## config.mk

```make
export PLATFORM = asap7
export DESIGN_NAME = bus_io_responder
export DESIGN_NICKNAME = d
export VERILOG_FILES = /design/src/rtl/bus_io_responder_pkg.sv /design/src/rtl/bus_io_responder_sync_fifo.sv /design/src/rtl/bus_io_responder.sv
export SDC_FILE = /design/constraint.sdc
export NUM_CORES = 1
export LEC_CHECK = 0
export ABC_AREA = 1
export BUFFER_PORTS_ARGS = -buffer_cell BUFx3_ASAP7_75t_R
export CORE_MARGIN = 1
export CORE_UTILIZATION = 50
export CORNER = WC
export DETAILED_ROUTE_END_ITERATION = 10
export GPL_ROUTABILITY_DRIVEN = 0
export PLACE_DENSITY = 0.78
export SLEW_MARGIN = 25
export SYNTH_ARGS = -nofsm -noshare
export SYNTH_HDL_FRONTEND = slang
export SYNTH_SLANG_ARGS = --single-unit
```

## constraint.sdc

```tcl
# times in ps, capacitances in fF
create_clock -name CLK -period 600 [get_ports CLK]
set_input_delay 180 -clock CLK [delete_from_list [all_inputs] [get_ports CLK]]
set_output_delay 180 -clock CLK [all_outputs]
set_load 3 [all_outputs]
```

## src/rtl/bus_io_responder_pkg.sv

```systemverilog
// Shared register map, STATUS/CONTROL bit positions and the STATUS packing
// helper for the bus I/O responder.
package bus_io_responder_pkg;

  typedef enum logic [1:0] {
    REG_DATA    = 2'd0,
    REG_STATUS  = 2'd1,
    REG_CONTROL = 2'd2,
    REG_RSVD    = 2'd3
  } reg_idx_t;

  localparam int ST_RX_NE       = 0;
  localparam int ST_TX_NF       = 1;
  localparam int ST_TX_OVF      = 2;
  localparam int ST_TX_EMPTY    = 3;
  localparam int ST_RX_COUNT_LO = 4;
  localparam int ST_TX_COUNT_LO = 8;

  localparam int CTL_RXIE = 0;
  localparam int CTL_TXIE = 1;

  typedef struct packed {
    logic [2:0] tx_count;
    logic [2:0] rx_count;
    logic       tx_empty;
    logic       tx_ovf;
    logic       tx_nf;
    logic       rx_ne;
  } status_t;

  function automatic logic [15:0] pack_status(input status_t s);
    logic [15:0] v;
    v = '0;
    v[ST_RX_NE]              = s.rx_ne;
    v[ST_TX_NF]              = s.tx_nf;
    v[ST_TX_OVF]             = s.tx_ovf;
    v[ST_TX_EMPTY]           = s.tx_empty;
    v[ST_RX_COUNT_LO +: 3]   = s.rx_count;
    v[ST_TX_COUNT_LO +: 3]   = s.tx_count;
    return v;
  endfunction

endpackage

```

## src/rtl/bus_io_responder_sync_fifo.sv

```systemverilog
// Single-clock FIFO with occupancy count; a push into a full FIFO is
// accepted when a pop happens on the same edge.
module sync_fifo #(
  parameter int DEPTH = 4,
  parameter int WIDTH = 16
) (
  input  logic                     clk,
  input  logic                     rst_n,
  input  logic                     push,
  input  logic                     pop,
  input  logic [WIDTH-1:0]         wdata,
  output logic [WIDTH-1:0]         rdata,
  output logic                     full,
  output logic                     empty,
  output logic [$clog2(DEPTH):0]   count
);

  localparam int AW = $clog2(DEPTH);
  localparam int CW = AW + 1;

  logic [WIDTH-1:0] mem [DEPTH];
  logic [AW-1:0]    wr_ptr;
  logic [AW-1:0]    rd_ptr;
  logic             do_push;
  logic             do_pop;

  assign do_push = push && (!full || pop);
  assign do_pop  = pop && !empty;

  assign full  = (count == CW'(DEPTH));
  assign empty = (count == '0);
  assign rdata = mem[rd_ptr];

  // Pointer width equals log2(DEPTH), so increments wrap modulo DEPTH.
  always_ff @(posedge clk or negedge rst_n) begin
    if (!rst_n) begin
      wr_ptr <= '0;
      rd_ptr <= '0;
      count  <= '0;
      for (int i = 0; i < DEPTH; i++) begin
        mem[i] <= '0;
      end
    end else begin
      if (do_push) begin
        mem[wr_ptr] <= wdata;
        wr_ptr      <= wr_ptr + AW'(1);
      end
      if (do_pop) begin
        rd_ptr <= rd_ptr + AW'(1);
      end
      case ({do_push, do_pop})
        2'b10:   count <= count + CW'(1);
        2'b01:   count <= count - CW'(1);
        default: count <= count;
      endcase
    end
  end

endmodule

```

## src/rtl/bus_io_responder.sv

```systemverilog
// Memory-mapped bus target bridging CPU register accesses to a TX stream FIFO
// and an RX stream FIFO, with a registered level interrupt.
module bus_io_responder
  import bus_io_responder_pkg::*;
#(
  parameter logic [15:0] BASE  = 16'hFF00,
  parameter int          DEPTH = 4
) (
  input  logic        CLK,
  input  logic        RESET,
  input  logic [15:0] ADDR,
  input  logic [15:0] DIN,
  input  logic        RDN,
  input  logic        WRN0,
  input  logic        WRN1,
  output logic [15:0] DOUT,
  output logic        DOUT_OEN,
  output logic [15:0] TX_DATA,
  output logic        TX_VALID,
  input  logic        TX_READY,
  input  logic [15:0] RX_DATA,
  input  logic        RX_VALID,
  output logic        RX_READY,
  output logic        INT
);

  localparam int CW = $clog2(DEPTH) + 1;

  logic           sel;
  reg_idx_t       idx;
  logic           unused_addr0;

  logic           rdn_q;
  logic           wrn0_q;
  logic           wrn1_q;
  logic           rd_start;
  logic           rd_end;
  logic           wr_start;
  logic           rd_pop_armed;

  logic           tx_push;
  logic           tx_pop;
  logic           tx_full;
  logic           tx_empty;
  logic [CW-1:0]  tx_count;
  logic [15:0]    tx_head;
  logic [15:0]    tx_word;
  logic           tx_ovf;

  logic           rx_push;
  logic           rx_pop;
  logic           rx_full;
  logic           rx_empty;
  logic [CW-1:0]  rx_count;
  logic [15:0]    rx_head;

  logic           rxie;
  logic           txie;
  logic           int_q;
  status_t        st;
  logic [15:0]    read_word;

  assign sel          = (ADDR[15:3] == BASE[15:3]);
  assign idx          = reg_idx_t'(ADDR[2:1]);
  assign unused_addr0 = ADDR[0];

  always_ff @(posedge CLK or negedge RESET) begin
    if (!RESET) begin
      rdn_q  <= 1'b1;
      wrn0_q <= 1'b1;
      wrn1_q <= 1'b1;
    end else begin
      rdn_q  <= RDN;
      wrn0_q <= WRN0;
      wrn1_q <= WRN1;
    end
  end

  // A write access starts only when both strobes were idle last cycle, so a
  // late second byte strobe within the same access never acts again.
  assign wr_start = (!WRN0 || !WRN1) && wrn0_q && wrn1_q;
  assign rd_start = !RDN && rdn_q;
  assign rd_end   = RDN && !rdn_q;

  assign tx_word = {(WRN1 ? 8'h00 : DIN[15:8]), (WRN0 ? 8'h00 : DIN[7:0])};
  assign tx_push = wr_start && sel && (idx == REG_DATA);
  assign tx_pop  = !tx_empty && TX_READY;

  assign rx_push = RX_VALID && !rx_full;
  assign rx_pop  = rd_end && rd_pop_armed;

  sync_fifo #(.DEPTH(DEPTH), .WIDTH(16)) tx_fifo (
    .clk   (CLK),
    .rst_n (RESET),
    .push  (tx_push),
    .pop   (tx_pop),
    .wdata (tx_word),
    .rdata (tx_head),
    .full  (tx_full),
    .empty (tx_empty),
    .count (tx_count)
  );

  sync_fifo #(.DEPTH(DEPTH), .WIDTH(16)) rx_fifo (
    .clk   (CLK),
    .rst_n (RESET),
    .push  (rx_push),
    .pop   (rx_pop),
    .wdata (RX_DATA),
    .rdata (rx_head),
    .full  (rx_full),
    .empty (rx_empty),
    .count (rx_count)
  );

  // The pop decision is latched when the read starts and applied when it ends.
  always_ff @(posedge CLK or negedge RESET) begin
    if (!RESET) begin
      rd_pop_armed <= 1'b0;
    end else if (rd_start) begin
      rd_pop_armed <= sel && (idx == REG_DATA) && !rx_empty;
    end else if (rd_end) begin
      rd_pop_armed <= 1'b0;
    end
  end

  // Overflow set wins over a same-cycle clear; only the low lane can clear.
  always_ff @(posedge CLK or negedge RESET) begin
    if (!RESET) begin
      tx_ovf <= 1'b0;
    end else if (tx_push && tx_full && !tx_pop) begin
      tx_ovf <= 1'b1;
    end else if (wr_start && sel && (idx == REG_STATUS) && !WRN0 && DIN[ST_TX_OVF]) begin
      tx_ovf <= 1'b0;
    end
  end

  always_ff @(posedge CLK or negedge RESET) begin
    if (!RESET) begin
      rxie <= 1'b0;
      txie <= 1'b0;
    end else if (wr_start && sel && (idx == REG_CONTROL) && !WRN0) begin
      rxie <= DIN[CTL_RXIE];
      txie <= DIN[CTL_TXIE];
    end
  end

  always_ff @(posedge CLK or negedge RESET) begin
    if (!RESET) begin
      int_q <= 1'b0;
    end else begin
      int_q <= (rxie && !rx_empty) || (txie && tx_empty);
    end
  end

  always_comb begin
    st          = '0;
    st.rx_ne    = !rx_empty;
    st.tx_nf    = !tx_full;
    st.tx_ovf   = tx_ovf;
    st.tx_empty = tx_empty;
    st.rx_count = 3'(rx_count);
    st.tx_count = 3'(tx_count);
  end

  always_comb begin
    read_word = '0;
    case (idx)
      REG_DATA:    read_word = rx_empty ? 16'h0000 : rx_head;
      REG_STATUS:  read_word = pack_status(st);
      REG_CONTROL: read_word = {14'h0000, txie, rxie};
      default:     read_word = '0;
    endcase
  end

  assign DOUT_OEN = !(sel && !RDN);
  assign DOUT     = DOUT_OEN ? 16'h0000 : read_word;

  assign TX_DATA  = tx_head;
  assign TX_VALID = !tx_empty;
  assign RX_READY = !rx_full;
  assign INT      = int_q;

endmodule

```

==> results.ini, run 1 <==
[timing]
slew_violations=0
worstMarginPinSlew_ps=227
relSlewSlack_pct=29.1
finClkSkew_ps=8.86
setup_ws_ps=-71.2
max_clock_freq_mhz=1490
setup_viol=32
post-route-period-util_pct=112
period_needed_ps=671
hold_violations=0
rsz0062_at_grt=yes
hold_ws_ps=51.6

[clocking]
cts_root_buffer=BUFx4
htree_num_levels=4
clk_path_buf_depth=2
cts_buffers=17
ctsHoldBuffers=0
clock_latency_ps=126
clock-sinks=150
cts_tree=done
path_clk_slew_ps=25

[placed_design]
place_area_um2=135
hpwl_um=1590
portBuffers=89

[critical_path]
cp-start-kind=register
critPathLaunch=rx_fifo.rd_ptr[0]$_DFFE_PN0P_
critical_path_class=register to output pin
worstPathArrival_ps=491
cp-end-kind=output pin
path_max_fanout=5
rr_startpoint=tx_fifo.count[1]$_DFFE_PN0P_
critPathRequiredTime_ps=420

[logic_synthesis]
ys_seq_area_share_pct=48.5
postSynthCellCount=786
synth_cell_types=32
syn-cell-area_um2=117
ys_warn_count=1
syn_avg_cell_area_um2=0.149
yosys_most_used_dff=DFFASRHQNx1
ys_ff_latch=150
async_reset_ff_share_pct=100

[floorplan]
die_area_um2=299
pin_count=91
start_util_pct=50.9
dieWidth_um=17.3
rows=56
die_h_um=17.3
core-area_um2=230

[global_routing]
first_global_vias=7813
grt_first_pass_wirelength_um=3900
grt_overflow_total=0
gr-usage-all-layers_pct=10.0
grt_max_degree=74

[layout]
multi_input_area_um2=55.0
postLayoutCellArea_um2=146
area_growth_syn_to_layout_pct=24.6
register_area_um2=56.9
insertedDiodeCount=0
finalNetCount=1120
post-route-util_pct=63.4
fillCellCount=1127
drive_above_1_share_pct=27.6

[flow_run]
cap_violations=0

[routing]
wl_per_cell_um=2.04
first_pass_iters=4
routed_wl_um=2430
drtIter0Drc=107
vias=8279
ant_nets=0
wl_m3_um=1310
viasPerCell=6.96
top_layer_used=M5
wl_m4_um=256
drt_drc_violations_left=0
wl_m2_um=784

[power_and_ir_drop]
ir_drop_v=0.00274
p_per_area_nw_per_um2=6630
leakage_nw=1520

[min_path]
min_path_type=input pin to asynchronous set/reset pin

[run_status]
status=finished, violations left
violations=setup timing

-- cell families (layout without fill, tap and decap cells) --
logic type,Yosys count,after routing,share of synthesized area [%]
other,1,150,0.0373
buffers and inverters,91,234,5.34
AND/OR/NAND/NOR,194,194,15.8
XOR/XNOR,13,13,1.78
AO/OA/AOI/OAI,337,337,28.5
flip-flops,150,150,48.5
-- final timing paths --
path	to	slack, ps	cells past startpoint
worst max-delay path	DOUT[1]	-71	7
worst min-delay path	rx_fifo.mem[28]$_DFFE_PN0P_	52	1
worst max register to register	tx_fifo.mem[47]$_DFFE_PN0P_	119	7
worst min register to register	tx_fifo.mem[15]$_DFFE_PN0P_	98	2
max in group asynchronous	wrn1_q$_DFF_PN1_	413	2
min in group CLK	rdn_q$_DFF_PN1_	55	1
-- power by group --
part           switching, mW  internal, mW  total, mW
combinational          0.194         0.219      0.415
clock                  0.102         0.105      0.207
sequential            0.0471         0.298      0.345
-- registers in the layout, indices dropped and copies added (netlist names) --
signal and cells:
tx_fifo.count 3, rxie 1, txie 1, wrn0_q 1, tx_fifo.wr_ptr 2, rdn_q 1
rx_fifo.count 3, rx_fifo.mem 64, tx_fifo.mem 64, rd_pop_armed 1, INT 1, wrn1_q 1
tx_fifo.rd_ptr 2, rx_fifo.rd_ptr 2, rx_fifo.wr_ptr 2, tx_ovf 1
-- through the flow --
| step | instances | setup slack [ps] | setup TNS [ps] | total power, mW |
|---|---|---|---|---|
| after floorplan | 935 | 2.09 | 0 | 0.651 |
| after global placement | 1129 | -36.6 | -508 | 0.713 |
| after detailed placement | 1129 | -37.8 | -527 | 0.718 |
| after CTS | 1188 | -72.6 | -1161 | 0.962 |
| after global routing | 1190 | -90.4 | -1709 | 0.996 |
| final | 1190 | -71.2 | -1170 | 0.967 |
-- cells in the mapped netlist, types with 2 or more instances --
master | count | area share [%]
AO21x1 | 191 | 14
DFFASRHQNx1 | 150 | 49
NAND2x1 | 100 | 7.5
OAI21x1 | 67 | 6.7
NOR2x1 | 60 | 4.5
OA21x2 | 43 | 3.7
INVx1 | 39 | 1.5
BUFx2 | 30 | 1.9
AOI21x1 | 15 | 1.5
XOR2x2 | 12 | 1.6
BUFx3 | 11 | 0.82
AO32x1 | 10 | 1.0
NAND2x2 | 10 | 1.2
AOI22x1 | 9 | 1.1
BUFx6f | 5 | 0.62
AND2x2 | 4 | 0.30
AND3x1 | 4 | 0.30
NOR2x2 | 4 | 0.50
OR3x1 | 4 | 0.30
INVx2 | 3 | 0.15
BUFx4f | 2 | 0.20
NAND3x1 | 2 | 0.27
OA211x2 | 2 | 0.20
-- critical path: stages, from the launching register on --
cell	delay, ps
DFFASRHQNx1	114
BUFx6f	43
AO21x1	35
AO21x1	35
AO21x1	31
OA211x2	63
NOR2x2	18
BUFx6f	27
-- layout by cell type (no fill, tap or decap), types with 5 or more instances in the layout --
master / netlist / final
AO21x1: 191 / 191
AO32x1: 10 / 10
AOI21x1: 15 / 15
AOI22x1: 9 / 9
BUFx10: 0 / 16
BUFx12f: 1 / 5
BUFx2: 30 / 28
BUFx3: 11 / 97
BUFx6f: 5 / 25
DFFASRHQNx1: 150 / 150
INVx1: 39 / 35
NAND2x1: 100 / 98
NAND2x2: 10 / 12
NOR2x1: 60 / 47
NOR2x2: 4 / 17
OA21x2: 43 / 43
OAI21x1: 67 / 67
TIEHIx1: 1 / 150
XOR2x2: 12 / 12
-- routing by layer --
| layer | track usage, % | vias up |
|---|---|---|
| M7 | 0 | - |
| M6 | 0 | 0 |
| M3 | 21.9 | 582 |
| M2 | 22.0 | 4548 |
| M4 | 2.46 | 84 |
| M5 | 2.43 | 0 |
| M1 | - | 3065 |
-- area by class of cell --
cell class / instances / area share [%]
Tie cell: 150 / 4.50
Multi-Input combinational cell: 544 / 37.7
Clock buffer: 18 / 2.36
Tap cell: 112 / 2.24
Timing Repair Buffer: 160 / 11.2
Sequential cell: 150 / 39.0
Inverter: 42 / 1.39
Clock inverter: 14 / 1.69
-- what timing repair did --
item,4_1_cts,5_1_grt
setup endpoints to repair,32,32
pin swaps,8,10
gates cloned,8,1
resized for setup,54,8
setup buffers,19,0
Note: power is estimated with default switching activity, not from simulation.
==> inputs of run 2 (changes only) <==
--- a/config.mk
+++ b/config.mk
@@ -8,11 +8,11 @@
 export ABC_AREA = 1
 export BUFFER_PORTS_ARGS = -buffer_cell BUFx3_ASAP7_75t_R
 export CORE_MARGIN = 1
-export CORE_UTILIZATION = 50
+export CORE_UTILIZATION = 35
 export CORNER = WC
 export DETAILED_ROUTE_END_ITERATION = 10
 export GPL_ROUTABILITY_DRIVEN = 0
-export PLACE_DENSITY = 0.78
+export PLACE_DENSITY = 0.61
 export SLEW_MARGIN = 25
 export SYNTH_ARGS = -nofsm -noshare
 export SYNTH_HDL_FRONTEND = slang
==> run 2 against run 1 <==
  * Clock power up 3%
  * Sequential cell count unchanged
  * Wire length rose by 7.9%
  * Final cell count is 1.8% higher
  * Critical path type unchanged
  * The flow still finishes with violations (setup timing)
  * Critical path depth unchanged
  * Final area is 0.36% lower
  * Setup slack worse by 2.5 ps
  * Core utilization decreased by 19 points
==> results.ini, run 2 (same netlist as run 1, synthesis figures left out) <==
[layout]
largestRegisters=rx_fifo.mem (64), tx_fifo.mem (64)
finalNetCount=1120  ; unchanged
post-route-util_pct=44.0  ; -19 points
multi_input_area_um2=54.9  ; -0.11%
fillCellCount=1661  ; +47%
layout_common_cells=191 x AO21x1, 150 x DFFASRHQNx1, 150 x TIEHIx1, 99 x NAND2x1, 98 x BUFx3
insertedDiodeCount=0  ; unchanged
drive_above_1_share_pct=27.6  ; unchanged
register_area_um2=56.9  ; unchanged
instances_no_fill=1212  ; +1.8%
area_growth_syn_to_layout_pct=24.1
layout_commonest_cell=AO21x1

[routing]
ant_nets=0  ; unchanged
drtIter0Drc=205  ; +92%
viasPerCell=6.91  ; -0.64%
wl_per_cell_um=2.16  ; +6.0%
first_pass_iters=4  ; unchanged
vias=8378  ; +1.2%
routed_wl_um=2620  ; +7.9%
drt_drc_violations_left=0  ; unchanged

[timing]
setup_ws_ps=-73.7  ; -2.51 ps
worstMarginPinSlew_ps=231  ; +4.18 ps
rsz0062_at_grt=yes
max_clock_freq_mhz=1480  ; -0.37%
slew_violations=0  ; unchanged
relSlewSlack_pct=27.8  ; -1.3 points
hold_violations=0  ; unchanged
tns_ps=-1257  ; -87.0 ps
post-route-period-util_pct=112  ; +0.42 points
finClkSkew_ps=9.52  ; +0.659 ps
setup_viol=32  ; unchanged
period_needed_ps=674  ; +2.51 ps

[floorplan]
core-area_um2=330  ; +43%
rows=67  ; +20%
die_area_um2=412  ; +38%
die_h_um=20.3  ; +17%
start_util_pct=35.5  ; -15 points
pin_count=91  ; unchanged
dieWidth_um=20.3  ; +17%

[run_status]
violations=setup timing
status=finished, violations left

[clocking]
path_clk_slew_ps=24  ; about the same
cts_root_buffer=BUFx4
cts_tree=done
htree_num_levels=4  ; unchanged
cts_buffers=17  ; unchanged
clk_path_buf_depth=2  ; unchanged
clock_latency_ps=127  ; about the same
ctsHoldBuffers=0  ; unchanged
clock-sinks=150  ; unchanged

[global_routing]
gr-usage-all-layers_pct=7.75  ; -2.3 points
grt_overflow_total=0  ; unchanged
grt_max_degree=66  ; -11%
grt_first_pass_wirelength_um=4020  ; +3.0%
first_global_vias=7685  ; -1.6%

[placed_design]
dp_slack_ps=-38.2  ; -0.451 ps
hpwl_um=1690  ; +6.1%
post-place-cells=1150  ; +1.9%
portBuffers=89  ; unchanged

[min_path]
min_path_type=input pin to register

[critical_path]
critPathRequiredTime_ps=420  ; about the same
cp-end-kind=output pin
cp-start-kind=register
path_max_fanout=6  ; +1
worstPathArrival_ps=494  ; +3 ps
critical_path_class=register to output pin

[power_and_ir_drop]
p_per_area_nw_per_um2=6580  ; -0.63%
ir_drop_v=0.00202  ; -26%
total_power_uw=957  ; -0.99%
leakage_nw=1540  ; +1.5%

[flow_run]
cap_violations=0  ; unchanged

==> run 2: cell count changes in the layout (fill, tap and decap cells not counted), sizes merged <==
cell,delta
CKINVDC,-5
BUF,+1
INV,+4
==> run 2: final timing paths <==
| path | cells after the start | start | slack (ps) | end |
|---|---|---|---|---|
| min in group asynchronous | 1 | RESET | 67 | tx_fifo.mem[39]$_DFFE_PN0P_ |
| min | 1 | WRN1 | 55 | wrn1_q$_DFF_PN1_ |
| min reg2reg | 2 | tx_fifo.mem[1]$_DFFE_PN0P_ | 98 | tx_fifo.mem[1]$_DFFE_PN0P_ |
| max in group asynchronous | 2 | RESET | 363 | rx_fifo.mem[30]$_DFFE_PN0P_ |
| max reg2reg | 7 | tx_fifo.count[1]$_DFFE_PN0P_ | 137 | tx_fifo.mem[8]$_DFFE_PN0P_ |
| max | 7 | rx_fifo.rd_ptr[0]$_DFFE_PN0P_ | -74 | DOUT[1] |
==> run 2: critical path, cell delays in order (launching register included) <==
cell and delay, ps:
DFFASRHQNx1 115, BUFx6f 45, AO21x1 34, AO21x1 34, AO21x1 34, OA211x2 60
NOR2x2 19, BUFx6f 27
==> run 2: timing repair <==
item | 4_1_cts | 5_1_grt
setup endpoints to repair | 32 | 32
gates resized for setup | 46 | 13
cloned | 5 | 3
pin swaps | 21 | 3
setup buffers | 17 | 5
==> run 2: stage by stage <==
step | hold WS (ps) | cell area [um2]
final | 54.7 | 145
after global routing | 45.5 | 145
after CTS | 50.6 | 144
after global placement | 89.9 | 136
after detailed placement | 90.9 | 136
after floorplan | 86.7 | 125
==> run 2: cell type report <==
type                            instances  share of cell area, %
Sequential cell                       150                   39.1
Multi-Input combinational cell        544                   37.8
Timing Repair Buffer                  159                   11.0
Tie cell                              150                   4.51
Clock buffer                           20                   2.72
Tap cell                              134                   2.69
Inverter                               42                   1.38
Clock inverter                         12                  0.782
Timing Repair inverter                  1                 0.0401
==> run 2: metal layers <==
metal | wire (um) | part of all wire [%] | GRT usage, % | vias up
M5 | 87 | 3.3 | 2.15 | 0
M1 | - | - | - | 3065
M2 | 959 | 37 | 17.4 | 4775
M7 | 0 | 0 | 0 | -
M6 | 0 | 0 | 0 | 0
M3 | 1340 | 51 | 16.1 | 468
M4 | 233 | 8.9 | 2.10 | 70
==> run 2: where the power goes <==
group          switching, mW  total (mW)  internal (mW)
sequential            0.0465       0.345          0.298
clock                 0.0977       0.214          0.116
combinational          0.191       0.399          0.206
==> inputs of run 3 (changes only) <==
--- a/config.mk
+++ b/config.mk
@@ -7,11 +7,13 @@
 export LEC_CHECK = 0
 export ABC_AREA = 1
 export BUFFER_PORTS_ARGS = -buffer_cell BUFx3_ASAP7_75t_R
+export CORE_ASPECT_RATIO = 0.5
 export CORE_MARGIN = 1
 export CORE_UTILIZATION = 35
 export CORNER = WC
 export DETAILED_ROUTE_END_ITERATION = 10
 export GPL_ROUTABILITY_DRIVEN = 0
+export HOLD_SLACK_MARGIN = 2.0
 export PLACE_DENSITY = 0.61
 export SLEW_MARGIN = 25
 export SYNTH_ARGS = -nofsm -noshare
==> run 3 against run 2 <==
  * Sequential share of layout area decreased by 0.35 points
  * Power increased by 7.3%
  * Combinational power decreased by 2%
  * Final cell count decreased by 2.0%
  * Highest routed layer unchanged
  * Global-route usage increased by 0.18 points
  * Sequential power about the same
  * Critical path depth unchanged
  * The run still ends with setup timing unresolved
  * Clock-buffer cell count increased by 7
  * First-iteration DRC count decreased by 22%
  * Maximum frequency increased by 1.4%
  * Core utilization increased by 0.75 points
  * Critical endpoint is now DOUT[5]
  * Clock power increased by 35%
==> results.ini, run 3 (same netlist as run 1, synthesis figures left out) <==
[layout]
largestRegisters=rx_fifo.mem (64), tx_fifo.mem (64)
insertedDiodeCount=0  ; unchanged
layout_common_cells=191 x AO21x1, 150 x DFFASRHQNx1, 150 x TIEHIx1, 100 x NAND2x1, 86 x BUFx3
area_growth_syn_to_layout_pct=25.2
drive_above_1_share_pct=26.8  ; -0.73 points
layout_commonest_cell=AO21x1
finalNetCount=1112  ; -0.71%
instances_no_fill=1188  ; -2.0%

[critical_path]
critPathLaunch=rx_fifo.rd_ptr[1]$_DFFE_PN0P_
critical_path_class=register to output pin
worstPathArrival_ps=485  ; -9 ps
reg2reg_to=tx_fifo.mem[33]$_DFFE_PN0P_
critPathRequiredTime_ps=420  ; about the same
cp-end-kind=output pin
ff2ff_path_depth=7  ; unchanged
r2r_slack_ps=145  ; +7 ps
path_max_fanout=11  ; +5
rr_startpoint=tx_fifo.count[1]$_DFFE_PN0P_
cp-start-kind=register

[timing]
max_clock_freq_mhz=1500  ; +1.4%
slew_violations=0  ; unchanged
post-route-period-util_pct=111  ; -1.5 points
finClkSkew_ps=11.4  ; +1.93 ps
setup_ws_ps=-64.5  ; +9.19 ps
rsz0062_at_grt=yes
worstMarginPinSlew_ps=221  ; -9.80 ps
hold_violations=0  ; unchanged
setup_viol=16  ; -50%
relSlewSlack_pct=30.9  ; +3.1 points
period_needed_ps=665  ; -9.19 ps
hold_ws_ps=70.2  ; +15.5 ps

[power_and_ir_drop]
p_per_area_nw_per_um2=7000  ; +6.3%
ir_drop_v=0.00227  ; +13%
total_power_mw=1.03  ; +7.3%
leakage_nw=1600  ; +3.6%

[clocking]
htree_num_levels=4  ; unchanged
path_clk_slew_ps=19  ; -6 ps
cts_tree=done
cts_root_buffer=BUFx8
clk_path_buf_depth=2  ; unchanged
clock_latency_ps=116  ; -11 ps
clock-sinks=150  ; unchanged
cts_buffers=17  ; unchanged

[min_path]
worstHoldStart=RDN
min_path_type=input pin to register
holdPathEnd=rdn_q$_DFF_PN1_
worstHoldPathCells=1  ; unchanged

[floorplan]
core-area_um2=328  ; -0.80%
die_h_um=14.9  ; -26%
rows=47  ; -30%
dieWidth_um=27.9  ; +37%
pin_count=91  ; unchanged
die_area_um2=416  ; +1.1%
start_util_pct=35.8  ; +0.28 points

[global_routing]
grt_max_degree=76  ; +15%
grt_overflow_total=0  ; unchanged
first_global_vias=8046  ; +4.7%
grt_first_pass_wirelength_um=4150  ; +3.3%
gr-usage-all-layers_pct=7.93  ; +0.18 points

[placed_design]
hpwl_um=1700  ; +0.70%
dp_slack_ps=-39.7  ; -1.43 ps
portBuffers=89  ; unchanged
post-place-cells=1134  ; -1.4%

[routing]
routed_wl_um=2630  ; +0.34%
first_pass_iters=4  ; unchanged
ant_nets=0  ; unchanged
drt_drc_violations_left=0  ; unchanged
drtIter0Drc=160  ; -22%
vias=8195  ; -2.2%
viasPerCell=6.90  ; -0.21%
wl_per_cell_um=2.21  ; +2.4%

[run_status]
violations=setup timing
status=finished, violations left

[flow_run]
cap_violations=0  ; unchanged

run 3: routing by layer:
layer / GRT usage, % / part of all wire [%] / vias up / routed length (um)
M7: 0 / 0 / - / 0
M6: 0 / 0 / 0 / 0
M5: 2.44 / 3.8 / 0 / 100
M4: 2.39 / 8.2 / 96 / 216
M3: 16.1 / 52 / 450 / 1360
M2: 17.8 / 36 / 4600 / 953
M1: - / - / 3049 / -
run 3: what timing repair did:
item,4_1_cts,5_1_grt
hold endpoints to repair,0,0
pin swaps,7,23
cloned,4,2
setup buffers,14,2
gates resized for setup,32,25
hold buffers,0,0
endpoints found under the setup margin,32,32
run 3: critical path: stages, from the launching register on:
cell	delay, ps
DFFASRHQNx1	109
INVx3	40
BUFx12f	40
OA21x2	36
AO32x1	51
AOI22x1	35
NOR2x2	26
BUFx6f	30
run 3: final cells by class:
type,instances,area [um2]
fill,1583,181
sequential,150,56.9
multi-input combinational,544,54.9
timing repair buffer,151,15.6
clock buffer,27,6.87
tie,150,6.56
tap,118,3.44
inverter,42,2.01
clock inverter,5,0.379
timing repair inverter,1,0.0875
run 3: per-stage QoR:
stage          utilization, %  TNS, ps  area [um2]
6_report                 44.8     -887         147
5_1_grt                  44.8    -1335         147
4_1_cts                  44.4     -839         145
3_5_place_dp             41.4     -529         136
3_3_place_gp             41.4     -526         136
2_1_floorplan               -        0         125
run 3: worst max path at each step:
stage                          to  cells after the start  slack, ps
after CTS                 DOUT[4]                      7        -64
after floorplan           DOUT[0]                      8          2
final                     DOUT[5]                      7        -65
after global placement    DOUT[6]                     10        -38
after global routing      DOUT[4]                      7        -83
after detailed placement  DOUT[6]                     10        -40
run 3: power breakdown:
part	internal [mW]	switching (mW)	leakage [nW]
registers	0.299	0.0463	411
logic	0.201	0.191	1040
clock network	0.190	0.0986	152
